===== src/rtl/snake_defs.sv =====
// Shared definitions for the snake frame loader.
//  - Default geometry of the snake body RAM and of the block coordinates.
//  - VGA vertical timing used to find the blanking window.
//  - Loader FSM state encoding.
//  - Bit positions of the one-hot direction vector {up,down,left,right}.
package snake_defs;

   localparam int PIXEL_DISPLAY_BIT = 9;
   localparam int SNAKE_LENGTH_BIT  = 4;
   localparam int SNAKE_LENGTH_MAX  = 16;
   localparam int COORD_BIT         = 7;
   localparam int V_VISIBLE         = 480;
   localparam int V_TOTAL           = 525;

   localparam int DIR_UP    = 3;
   localparam int DIR_DOWN  = 2;
   localparam int DIR_LEFT  = 1;
   localparam int DIR_RIGHT = 0;

   typedef enum logic [1:0] {
      IDLE = 2'd0,
      SNAP = 2'd1,
      LOAD = 2'd2,
      DONE = 2'd3
   } load_state_t;

endpackage


===== src/rtl/snake_read_pipe.sv =====
// Two-stage read alignment for the snake body RAM.
//  The RAM answers one cycle after an address is issued. Stage p0 carries the
//  issued index/valid/last flag alongside that latency; stage p1 registers the
//  returned coordinates together with their index so that body_count and the
//  coordinates always change on the same clock edge.
// Ports:
//  clock_25, reset          pixel clock, asynchronous active-low reset
//  issue_vld/idx/last       address issued this cycle, its index, last-segment flag
//  rd_x, rd_y               RAM data (valid one cycle after issue)
//  vld_p1, last_p1          a segment was presented this cycle / it was the last one
//  body_count, body_x/_y    presented segment index and coordinates (held when idle)
module snake_read_pipe #(
   parameter int IDX_W  = 4,
   parameter int DATA_W = 7
) (
   input  logic              clock_25,
   input  logic              reset,
   input  logic              issue_vld,
   input  logic              issue_last,
   input  logic [IDX_W-1:0]  issue_idx,
   input  logic [DATA_W-1:0] rd_x,
   input  logic [DATA_W-1:0] rd_y,
   output logic              vld_p1,
   output logic              last_p1,
   output logic [IDX_W-1:0]  body_count,
   output logic [DATA_W-1:0] body_x,
   output logic [DATA_W-1:0] body_y
);

   logic             vld_p0;
   logic             last_p0;
   logic [IDX_W-1:0] idx_p0;

   // Stage p0: index travels while the RAM performs its read
   always_ff @(posedge clock_25 or negedge reset) begin
      if (!reset) begin
         vld_p0  <= 1'b0;
         last_p0 <= 1'b0;
         idx_p0  <= '0;
      end else begin
         vld_p0  <= issue_vld;
         last_p0 <= issue_vld & issue_last;
         idx_p0  <= issue_idx;
      end
   end

   // Stage p1: index and returned data are registered together
   always_ff @(posedge clock_25 or negedge reset) begin
      if (!reset) begin
         vld_p1     <= 1'b0;
         last_p1    <= 1'b0;
         body_count <= '0;
         body_x     <= '0;
         body_y     <= '0;
      end else begin
         vld_p1  <= vld_p0;
         last_p1 <= vld_p0 & last_p0;
         if (vld_p0) begin
            body_count <= idx_p0;
            body_x     <= rd_x;
            body_y     <= rd_y;
         end
      end
   end

endmodule


===== src/rtl/snake_frame_loader.sv =====
// Copies the game-logic snake state into the renderer once per frame, during
// vertical blanking, so the visible area never shows a half-updated snake.
// Ports:
//  clock_25, reset                 pixel clock, asynchronous active-low reset
//  X, Y                            VGA screen counters (only Y matters here)
//  move_done                       pulse from game logic: state updated
//  len_in, head_*_in, fruit_*_in,
//  dir_in                          game state to snapshot ({up,down,left,right})
//  rd_addr / rd_x, rd_y            body RAM read port (one-cycle latency)
//  logic_lock                      game logic must hold still while high
//  body_count, snake_body_x/_y     streamed body segments for the renderer
//  snake_head_*, fruit_*,
//  snake_length, up/down/left/right  per-frame snapshots
//  frame_loaded                    one-cycle pulse when the copy is complete
module snake_frame_loader
   import snake_defs::*;
#(
   parameter int PIXEL_DISPLAY_BIT = snake_defs::PIXEL_DISPLAY_BIT,
   parameter int SNAKE_LENGTH_BIT  = snake_defs::SNAKE_LENGTH_BIT,
   parameter int SNAKE_LENGTH_MAX  = snake_defs::SNAKE_LENGTH_MAX,
   parameter int COORD_BIT         = snake_defs::COORD_BIT,
   parameter int V_VISIBLE         = snake_defs::V_VISIBLE,
   parameter int V_TOTAL           = snake_defs::V_TOTAL
) (
   input  logic                        clock_25,
   input  logic                        reset,
   input  logic [PIXEL_DISPLAY_BIT:0]  X,
   input  logic [PIXEL_DISPLAY_BIT:0]  Y,
   input  logic                        move_done,
   input  logic [SNAKE_LENGTH_BIT-1:0] len_in,
   input  logic [COORD_BIT-1:0]        head_x_in,
   input  logic [COORD_BIT-1:0]        head_y_in,
   input  logic [COORD_BIT-1:0]        fruit_x_in,
   input  logic [COORD_BIT-1:0]        fruit_y_in,
   input  logic [3:0]                  dir_in,
   output logic [SNAKE_LENGTH_BIT-1:0] rd_addr,
   input  logic [COORD_BIT-1:0]        rd_x,
   input  logic [COORD_BIT-1:0]        rd_y,
   output logic                        logic_lock,
   output logic [SNAKE_LENGTH_BIT-1:0] body_count,
   output logic [COORD_BIT-1:0]        snake_body_x,
   output logic [COORD_BIT-1:0]        snake_body_y,
   output logic [COORD_BIT-1:0]        snake_head_x,
   output logic [COORD_BIT-1:0]        snake_head_y,
   output logic [COORD_BIT-1:0]        fruit_x,
   output logic [COORD_BIT-1:0]        fruit_y,
   output logic [SNAKE_LENGTH_BIT-1:0] snake_length,
   output logic                        up,
   output logic                        down,
   output logic                        left,
   output logic                        right,
   output logic                        frame_loaded
);

   // Lengths beyond the RAM depth are clamped; compared in int so that a
   // build where SNAKE_LENGTH_MAX does not fit the field never clamps.
   function automatic logic [SNAKE_LENGTH_BIT-1:0] sat_len(input logic [SNAKE_LENGTH_BIT-1:0] l);
      if (int'(l) > SNAKE_LENGTH_MAX)
         return SNAKE_LENGTH_BIT'(SNAKE_LENGTH_MAX);
      return l;
   endfunction

   load_state_t                 state, state_next;
   logic                        pending;
   logic                        copied_this_blank;
   logic                        issue_done;
   logic                        issue_vld;
   logic                        issue_last;
   logic                        vld_p1;
   logic                        last_p1;
   logic                        vblank;
   logic [SNAKE_LENGTH_BIT-1:0] len_sat;
   logic [SNAKE_LENGTH_BIT-1:0] last_idx;
   logic                        unused_x;

   assign unused_x = ^X;

   // Last blanking line excluded so a copy always finishes before line 0.
   assign vblank   = (int'(Y) >= V_VISIBLE) && (int'(Y) < V_TOTAL - 1);
   assign len_sat  = sat_len(len_in);
   assign last_idx = snake_length - SNAKE_LENGTH_BIT'(1);

   assign issue_vld  = (state == LOAD) && !issue_done;
   assign issue_last = (rd_addr == last_idx);

   always_ff @(posedge clock_25 or negedge reset) begin
      if (!reset) state <= IDLE;
      else        state <= state_next;
   end

   // copied_this_blank limits the loader to one copy per blanking interval;
   // a move_done seen during a copy is served in the next frame.
   always_comb begin
      state_next   = state;
      logic_lock   = (state != IDLE);
      frame_loaded = (state == DONE);
      case (state)
         IDLE: if (pending && vblank && !copied_this_blank) state_next = SNAP;
         SNAP: state_next = (len_sat == '0) ? DONE : LOAD;
         LOAD: if (vld_p1 && last_p1) state_next = DONE;
         DONE: state_next = IDLE;
         default: state_next = IDLE;
      endcase
   end

   always_ff @(posedge clock_25 or negedge reset) begin
      if (!reset) begin
         pending           <= 1'b0;
         copied_this_blank <= 1'b0;
         issue_done        <= 1'b0;
         rd_addr           <= '0;
         snake_head_x      <= '0;
         snake_head_y      <= '0;
         fruit_x           <= '0;
         fruit_y           <= '0;
         snake_length      <= '0;
         up                <= 1'b0;
         down              <= 1'b0;
         left              <= 1'b0;
         right             <= 1'b0;
      end else begin
         // A pulse coinciding with the start of a copy is covered by that copy.
         if (state == IDLE && state_next == SNAP) pending <= 1'b0;
         else if (move_done)                      pending <= 1'b1;

         if (!vblank)            copied_this_blank <= 1'b0;
         else if (state == DONE) copied_this_blank <= 1'b1;

         case (state)
            SNAP: begin
               snake_head_x <= head_x_in;
               snake_head_y <= head_y_in;
               fruit_x      <= fruit_x_in;
               fruit_y      <= fruit_y_in;
               snake_length <= len_sat;
               up           <= dir_in[DIR_UP];
               down         <= dir_in[DIR_DOWN];
               left         <= dir_in[DIR_LEFT];
               right        <= dir_in[DIR_RIGHT];
               rd_addr      <= '0;
               issue_done   <= 1'b0;
            end
            LOAD: begin
               // Address stops at len-1 and holds; never wraps.
               if (issue_vld) begin
                  if (issue_last) issue_done <= 1'b1;
                  else            rd_addr    <= rd_addr + SNAKE_LENGTH_BIT'(1);
               end
            end
            default: ;
         endcase
      end
   end

   snake_read_pipe #(
      .IDX_W  (SNAKE_LENGTH_BIT),
      .DATA_W (COORD_BIT)
   ) u_read_pipe (
      .clock_25   (clock_25),
      .reset      (reset),
      .issue_vld  (issue_vld),
      .issue_last (issue_last),
      .issue_idx  (rd_addr),
      .rd_x       (rd_x),
      .rd_y       (rd_y),
      .vld_p1     (vld_p1),
      .last_p1    (last_p1),
      .body_count (body_count),
      .body_x     (snake_body_x),
      .body_y     (snake_body_y)
   );

endmodule


===== config.mk =====
export PLATFORM = ihp-sg13g2
export DESIGN_NAME = snake_frame_loader
export DESIGN_NICKNAME = d
export VERILOG_FILES = /design/src/rtl/snake_defs.sv /design/src/rtl/snake_read_pipe.sv /design/src/rtl/snake_frame_loader.sv
export SDC_FILE = /design/constraint.sdc
export NUM_CORES = 1
export LEC_CHECK = 0
export CORE_MARGIN = 20
export CORE_UTILIZATION = 56
export DETAILED_ROUTE_END_ITERATION = 7
export DONT_BUFFER_PORTS = 1
export PLACE_DENSITY = 0.76
export SYNTH_ARGS = -nofsm -noshare
export SYNTH_HDL_FRONTEND = slang
export SYNTH_HIERARCHICAL = 1
export SYNTH_SLANG_ARGS = --single-unit

===== constraint.sdc =====
create_clock -name clock_25 -period 1.4 [get_ports clock_25]
set_input_delay 0.07 -clock clock_25 [delete_from_list [all_inputs] [get_ports clock_25]]
set_output_delay 0.07 -clock clock_25 [all_outputs]
set_load 0.02 [all_outputs]

* Word-level counts from Yosys, hierarchy flattened
Cells that the tools add are included.
Storage, ports and cells: word-level logic and storage cells 66, register bits after elaboration 71, input bits 73, output and inout bits 60
Cells by class: eq/ne operators 9, bitwise operators 2, magnitude comparators 2, $add $sub $neg 2, mux-type cells 14, reductions and logical operators 15
Operators with widths (number):
- 10-bit by 9-bit >= comparator with 1-bit output, second input constant | 1
- 10-bit < comparator, second input constant | 1
- 4-bit two-way mux | 2
- 2-bit one-hot mux with 4 select lines | 1
- 4-bit one-hot mux with 2 select lines | 1
- 1-bit two-way mux | 7
- 1-bit logical AND | 6
- 3-bit AND reduction | 2
- 2-bit nonzero test | 3
- 4-bit by 1-bit adder with 4-bit output, second input constant | 1
- 2-bit by 1-bit == test with 1-bit output, second input constant | 2
- 2-bit == test, second input constant | 2
- 4-bit == test | 1
- 4-bit zero test | 1
- 2-bit two-way mux | 2
- 2-bit by 1-bit inequality test with 1-bit output, second input constant | 2
- 2-bit inequality test, second input constant | 2
- 4-bit by 1-bit subtractor with 4-bit output, second input constant | 1
- 1-bit AND | 2
- 1-bit zero test | 2
- 2-bit zero test | 1
- 1-bit one-hot mux with 2 select lines | 1

* Depth between registers and ports, before layout
Gate-level depths: netlist of run 1.
depth after elaboration 9, gate-level depth with buffers 7, gate-level depth less buffers 6

* Modules after synthesis
The synthesis of run 1 kept the hierarchy.
Modules (own cells, without submodules):
- snake_frame_loader | cells each 159, instances 1, area an instance 3597.8 um2, sequential area each 2204.5 um2
- snake_read_pipe | cells each 48, instances 1, area an instance 1725.5 um2, sequential area each 1273.7 um2

* Worst setup path after synthesis of run 1
Ideal clock, no wire load.
path type reg2reg, start register rd_addr[3], end register rd_addr[3], path buffers 1, setup time 138 ps, clock period less this slack 1166 ps, stages on the path, launching flop included 8, setup slack 234 ps, required time 1262 ps, arrival 1028 ps, cells stage by stage dfrbpq_1 > xnor2_1 > or4_1 > and3_1 > buf_4 > o21ai_1 > nor2_1 > a221oi_1
On the way: cells in the longest elaborated chain, start to end 4, elaborated cells between the ends (all ways) 7, those cells by class add/sub: 1; eq/ne: 2; mux: 3; reduce/logical: 1
Ends and longest elaborated chain:
- from (decl) | line snake_frame_loader.sv:36 | output logic [SNAKE_LENGTH_BIT-1:0] rd_addr,
- from (signal assigned) | line snake_frame_loader.sv:147 | else rd_addr <= rd_addr + SNAKE_LENGTH_BIT'(1);
- 4-bit by 1-bit adder with 4-bit output | line snake_frame_loader.sv:147
- 4-bit two-way mux | line snake_frame_loader.sv:146 | if (issue_last) issue_done <= 1'b1;
- 4-bit two-way mux | line snake_frame_loader.sv:145 | if (issue_vld) begin
- 4-bit one-hot mux with 2 select lines | line snake_frame_loader.sv:129 | case (state)
Parallel ways exist; a longest one is shown, timed or not. The select of a mux whose other input is x is not followed. A chain may end at the register's enable or synchronous reset.

* Final worst setup path of run 1
start register snake_length[0], end register rd_addr[3]
On the way: cells in the longest elaborated chain, start to end 4
Ends and longest elaborated chain:
- from (decl) | line snake_frame_loader.sv:47 | output logic [SNAKE_LENGTH_BIT-1:0] snake_length,
- from (signal assigned) | line snake_frame_loader.sv:135 | snake_length <= len_sat;
- 4-bit by 1-bit subtractor with 4-bit output | line snake_frame_loader.sv:81 | assign last_idx = snake_length - SNAKE_LENGTH_BIT'(1);
- 4-bit == test | line snake_frame_loader.sv:84 | assign issue_last = (rd_addr == last_idx);
- 2-bit inequality test (no line)
- 3-bit AND reduction (no line)
Every way passes these cells.

==> impl_results.md, run 1 <==
- Status: finished with violations
- Violated checks: max-fanout violations
- Mapped Nets: between 200 and 300
- Layout cell share with drive strength beyond 1: 0.110
- Worst R2R End: rd_addr[3]
- Post-Route Skew: ~3.7 ps
- Area contributors post-synth: dfrbpq_1 (65%), mux2_1 (15%), mux2_2 (3.4%), buf_16 (1.7%), o21ai_1 (1.7%)
- Via-to-Cell Ratio: ~6.5
- IO Pins: between 100 and 150
- CTS root buf: buf_4
- DRC: 0
- Drt wl/cell: 36.3 microns
- Worst hold path type: in -> reg
- First-pass GRT wire length: about 16,000 microns
- Util after Layout: 0.724
- Max-Cap Viols: 0
- Routed WL: between 10,000 and 15,000 microns
- Final setup margin: 160 ps
- Vias in the first global route: between 1,500 and 2,000
- Well Taps: 0
- Final hold slack: just over 6 ps
- Startpoint Class: flip-flop
- PD cells: between 900 and 1000 nW/um^2
- Tcrit/Tclk final: 0.886
- Hold path cells: 4
- CP required: roughly 1600 ps
- Die Y: roughly 140 microns
- Initial antenna violation count: 0
- Yosys top cell area share: 0.653
- Post-synthesis xor/xnor area fraction: 0.0109
- Max-fanout violation count: 2
- Full die area: 18,900 sq um
- CTS buffer count: 17
- Post-Layout Inst Area: ~6600 sq um
- Post-cts gate resize count: 0
- Compound-Gate Fraction of Synth Area: 0.0378
- Hold path startpoint: len_in[0]
- CTS clk-pin slew, worst paths: 30 ps
- Crit end category: flip-flop
- #FFs+latches synth: a little over 70
- Initial Util: 0.581
- Number of library cell types mapped by synthesis: 30
- Cells after Synth: roughly 210
- Top_reg_cell synth: dfrbpq_1
- Leak pwr: between 200 and 250 nW
- Critical Path Fanout Max: 8
- Max VDD drop: between 7000 and 8000 uV
- Most frequent cells in the layout: dfrbpq_1 (71), dlygate4sd3_1 (54), mux2_1 (45), buf_8 (16), inv_1 (15)
- Setup_tns: 0 ps
- H-tree level count: 4
- Grt total ovfl: 0
- Post-synthesis simple-gate area fraction: 0.0757
- Port Buffer Count: 0
- Clock Path Buffers: 2
- DRT Metal2 WL: about 6000 microns
- Die X-Extent: 138 microns
- Worst reg2reg path depth: 6
- Crit path from: snake_length[0]
- RSZ-0062 raised after global routing: no
- Max-slew headroom: 0.884
- Hold violation total from the final report: 0
- Ant diodes: 0
- Detailed Place HPWL: 7180 microns
- Peak Freq: about 810 MHz
- Commonest non-fill, non-tap cell in the layout: dfrbpq_1
- Seq/Total Area, Yosys: 0.653
- Min Tclk post-route: about 1200 ps
- Sink Count: 71
- Reg-to-reg slack, setup: between 150 and 200 ps
- Rows: 25
- # setup viols final: 0
- Leading area contributor after synthesis: dfrbpq_1
- Hold EP: state[0]
- Initial DRC count: around 170
- Least-Margin Pin Slew: 290 ps
- GRT Overall Usage: 0.0780
- CTS tree: built
- Final ANT Viol Nets: 0
- Post-synthesis mux area share: 0.187
- P&R area growth vs syn: 24.6%
- Metal3 WL: 4420 microns
- WL Metal4: 201 microns
- DP Area: about 5300 sq um
- Largest family of logic cells by synthesized area: multiplexers
- WP data arrival: between 1000 and 1500 ps
- Synthesized area: 5320 sq um
- DR top layer: Metal4
- Launching point of the worst reg2reg path: snake_length[0]
- Worst skew pair latency: around 330 ps
- Pre-antenna DRT Iters: 4
- Dpl ws: roughly 170 ps
- Max-slew violation count: 0
- Fillers: ~330
- Core Box Area: 9160 sq um
- Avg Cell Area, Syn: ~26 sq um
- Critical path class: reg -> reg
- Synthesis Warnings: 4
- Routability congestion estimate: just under 0.6
- Layout net count: between 300 and 400
- Vias: 1,897
- Pin count of the biggest net entering global routing: 72
cells in the mapped netlist (all sizes together) (2+ instances only):
| cell | n |
|---|---|
| nor2 | 8 |
| xor2 | 2 |
| a221oi | 2 |
| nor4 | 3 |
| mux2 | 54 |
| dfrbpq | 71 |
| or2 | 6 |
| and3 | 2 |
| buf | 9 |
| a21oi | 4 |
| nor3 | 5 |
| and2 | 5 |
| xnor2 | 2 |
| o21ai | 10 |
| nand4 | 2 |
| inv | 6 |
| a22oi | 3 |
| nand2 | 5 |
| nand3 | 2 |
worst max-delay path: stages (launching register included):
cell and delay (ps):
dfrbpq_1 280, or2_1 150, or4_1 160, and3_1 150
o21ai_1 170, nor2_1 70, a221oi_1 120
worst max-delay path by stage:
stage	slack, ps	cells after the start	endpoint
after global placement	240	6	rd_addr[3]
after CTS	160	6	rd_addr[3]
after global routing	60	6	rd_addr[3]
final	160	6	rd_addr[3]
after detailed placement	170	6	rd_addr[3]
after floorplan	230	7	rd_addr[3]
kinds of logic (layout without fill, tap and decap cells):
group	Yosys count	count (layout)
AO/OA/AOI/OAI	20	20
XOR/XNOR	4	4
buffers and inverters	15	99
flip-flops	71	71
multiplexers	54	54
AND/OR/NAND/NOR	43	43
cell type report:
type                       count  area (sq um)  share of cell area
clock buffer                  17           392              0.0591
inverter                       6          32.7             0.00492
multi-input combinational    121          1660               0.250
clock inverter                 9          49.0             0.00739
timing repair buffer          67          1020               0.154
sequential                    71          3480               0.524
registers in the layout (all words and copies together) (netlist names), 2 cells and up:
name,flops
u_read_pipe/body_count,4
snake_head_y,7
snake_length,4
rd_addr,4
fruit_x,7
u_read_pipe/idx_p0,4
fruit_y,7
u_read_pipe/body_y,7
state,2
u_read_pipe/body_x,7
snake_head_x,7
what timing repair did:
item / 4_1_cts / 5_1_grt
hold buffers: 53 / 2
endpoints found under the hold margin: 124 / 71
setup buffers: 0 / 0
layer usage:
| metal | track usage | vias to the layer above |
|---|---|---|
| Metal1 | - | 958 |
| Metal2 | 0.207 | 895 |
| Metal3 | 0.115 | 44 |
| Metal4 | 0.00196 | 0 |
| Metal5 | 0 | - |
power breakdown:
group | switching (mW) | internal, mW | total, mW
registers | 0.622 | 3.56 | 4.19
clock network | 0.530 | 0.879 | 1.41
logic | 0.338 | 0.473 | 0.811
total | 1.49 | 4.92 | 6.41
stage by stage:
| stage | power, mW | instances |
|---|---|---|
| 2_1_floorplan | 4.66 | 207 |
| 4_1_cts | 6.40 | 289 |
| 6_report | 6.41 | 291 |
| 5_1_grt | 6.65 | 291 |
| 3_5_place_dp | 4.91 | 210 |
| 3_3_place_gp | 4.85 | 210 |
Note: power is estimated with default switching activity, not from simulation.
==> run 2, diff against run 1 <==
Settings changed: CTS_BUF_LIST from default to sg13g2_buf_2 sg13g2_buf_4 sg13g2_buf_8, SYNTH_HIERARCHICAL 1 to default.
==> run 2 against run 1 <==
  * The run still ends with max-fanout violations unresolved
  * Non-clock buffer count stayed put
  * Clock power hardly changed
  * Synthesized cell count is 4.8% lower
  * Critical path depth stayed put
  * Sequential share of layout area is 0.51 points higher
  * Design area is 0.96% lower
  * Largest cell class unchanged
  * Worst hold slack better by 38 ps
==> impl_results.md, run 2 <==
- Status: finished with violations
- Violated checks: max-fanout violations
- Die Y: 136 microns (-1.1%)
- Leak pwr: 197 nW (-12%)
- WP data arrival: 1460 ps (+30 ps)
- Critical path class: reg -> reg
- DP Area: 5200 sq um (-1.2%)
- Reg-to-reg slack, setup: 140 ps (-20 ps)
- Area contributors post-synth: dfrbpq_1 (67%), mux2_1 (19%), a21o_1 (1.5%), o21ai_1 (1.4%), nand2_1 (1.1%)
- GRT Overall Usage: 0.0772 (-0.000866)
- Via-to-Cell Ratio: 6.61 (+1.4%)
- Max-slew headroom: 0.904 (+0.0200)
- Worst hold path type: in -> reg
- Worst reg2reg path depth: 6 (unchanged)
- Post-cts gate resize count: 0 (unchanged)
- Critical Path Fanout Max: 5 (-3)
- Leading area contributor after synthesis: dfrbpq_1
- #FFs+latches synth: 71 (unchanged)
- PD cells: 1150 nW/um^2 (+19%)
- Setup_tns: 0 ps (unchanged)
- Well Taps: 0 (unchanged)
- Synthesis Warnings: 1 (-3)
- # setup viols final: 0 (unchanged)
- Most frequent cells in the layout: dfrbpq_1 (71), mux2_1 (55), dlygate4sd3_1 (54), buf_8 (17), inv_1 (13)
- Seq/Total Area, Yosys: 0.675 (+0.0214)
- Hold path cells: 4 (unchanged)
- Yosys top cell area share: 0.675 (+0.0214)
- Core Box Area: 8670 sq um (-5.4%)
- Avg Cell Area, Syn: 26.2 sq um (+1.7%)
- Overall power: 7.55 mW (+18%)
- Layout cell share with drive strength beyond 1: 0.0883 (-0.0216)
- Peak Freq: 791 MHz (-1.9%)
- Max-slew violation count: 0 (unchanged)
- Grt total ovfl: 0 (unchanged)
- Cells after Synth: 197 (-4.8%)
- Top_reg_cell synth: dfrbpq_1
- Tcrit/Tclk final: 0.903 (+0.0176)
- Area of the multi-input gates: 1600 sq um (-3.7%)
- Min Tclk post-route: 1260 ps (+24.6 ps)
- Rows: 24 (-4.0%)
- RSZ-0062 raised after global routing: no
- P&R area growth vs syn: 27.5%
- Clock Path Buffers: 2 (unchanged)
- Initial Util: 0.595 (+0.0139)
- Post-Layout Inst Area: 6570 sq um (-0.96%)
- Drt wl/cell: 36.0 microns (-0.84%)
- Initial DRC count: 97 (-42%)
- Most common cell in the netlist: dfrbpq_1
- Post-Route Skew: 3.73 ps (+0.0784 ps)
- First-pass GRT wire length: 14,900 microns (-4.8%)
- Routability congestion estimate: 0.572 (-3.7%)
- Fillers: 305 (-8.4%)
- Synthesized area: 5150 sq um (-3.2%)
- Sink Count: 71 (unchanged)
- Commonest non-fill, non-tap cell in the layout: dfrbpq_1
- Synth top cells by count: dfrbpq_1 (71), mux2_1 (55), nand2_1 (8), nor2_1 (8), o21ai_1 (8)
- DRC: 0 (unchanged)
- Placed cell count: 202 (-3.8%)
- Final setup margin: 135 ps (-24.6 ps)
- Least-Margin Pin Slew: 240 ps (-50.2 ps)
- H-tree level count: 4 (unchanged)
- CTS clk-pin slew, worst paths: 30 ps (about the same)
- IO Pins: 133 (unchanged)
- Vias in the first global route: 1,919 (-1.0%)
- Non-filler cells, final: 283 (-2.7%)
- Full die area: 18,500 sq um (-2.3%)
- CTS root buf: buf_4
- Launching point of the worst reg2reg path: snake_length[3]
- Hold path startpoint: Y[6]
- Initial antenna violation count: 0 (unchanged)
- Mapped Nets: 270 (-3.6%)
- Crit end category: flip-flop
- Worst R2R End: rd_addr[0]
- Max-fanout violation count: 2 (unchanged)
- Number of library cell types mapped by synthesis: 26 (-13%)
- Vias: 1,870 (-1.4%)
- Startpoint Class: flip-flop
- Routed WL: 10,200 microns (-3.6%)
- Dpl ws: 151 ps (-23.6 ps)
- Hold violation total from the final report: 0 (unchanged)
- Port Buffer Count: 0 (unchanged)
- Pin count of the biggest net entering global routing: 72 (unchanged)
- CTS buffer count: 17 (unchanged)
- Max VDD drop: 7730 uV (+8.2%)
- Max-Cap Viols: 0 (unchanged)
- CP required: 1600 ps (about the same)
- Sequential cell area: 3480 sq um (unchanged)
- Worst skew pair latency: 330 ps (about the same)
- Pre-antenna DRT Iters: 4 (unchanged)
- Final ANT Viol Nets: 0 (unchanged)
- Detailed Place HPWL: 7530 microns (+5.0%)
- CTS tree: built
- Die X-Extent: 136 microns (-1.1%)
- Hold EP: pending
- Ant diodes: 0 (unchanged)
- Layout net count: 349 (-2.2%)
[run 2: changes by cell type after synthesis, sizes merged, moves of 3 or more]
cell   before  now
a21o        1    6
and2        5    2
nand2       5    9
or2         6    2
[run 2: stage by stage]
step	util	hold WS, ps
2_1_floorplan	-	167
3_3_place_gp	0.600	183
3_5_place_dp	0.600	188
4_1_cts	0.751	-146
5_1_grt	0.758	48.8
6_report	0.758	43.8
[run 2: worst max-delay path by stage]
stage,to,slack [ps],from,cells after the start
after floorplan,rd_addr[0],280,rd_addr[3],6
after global placement,rd_addr[0],240,snake_length[3],6
after detailed placement,rd_addr[0],150,snake_length[3],6
after CTS,rd_addr[0],140,snake_length[3],6
after global routing,rd_addr[0],50,snake_length[3],6
final,rd_addr[0],140,snake_length[3],6
[run 2: repair_timing]
item / 4_1_cts / 5_1_grt
endpoints found under the hold margin: 124 / 71
setup buffers: 0 / 0
hold buffers: 53 / 2
[run 2: report_power, final]
group / internal, mW / switching, mW
Clock: 0.878 / 0.535
Combinational: 0.715 / 0.462
Sequential: 4.02 / 0.942
Total: 5.61 / 1.94
[run 2: final cells by class]
type	count	share of cell area
Clock buffer	17	0.0597
Inverter	4	0.00331
Multi-Input combinational cell	115	0.243
Timing Repair Buffer	67	0.157
Clock inverter	9	0.00746
Sequential cell	71	0.529
[run 2: cell families (layout without fill, tap and decap cells)]
logic type	Yosys count	count (layout)	synth area share
AND/OR/NAND/NOR	38	38	0.0690
XOR/XNOR	2	2	0.00563
flip-flops	71	71	0.675
multiplexers	55	55	0.194
buffers and inverters	11	97	0.0155
AO/OA/AOI/OAI	20	20	0.0415
[run 2: worst max-delay path, stage by stage (launching register included)]
cell	delay, ps
dfrbpq_1	270
xnor2_1	150
mux2_1	190
o21ai_1	170
nand2_2	140
a22oi_1	130
o21ai_1	90
[run 2: per-layer routing]
metal / vias to the layer above / track usage / routed length, microns
Metal5: - / 0 / 0
Metal4: 0 / 0.00155 / 266
Metal3: 53 / 0.115 / 4280
Metal2: 890 / 0.202 / 5650
Metal1: 927 / - / -
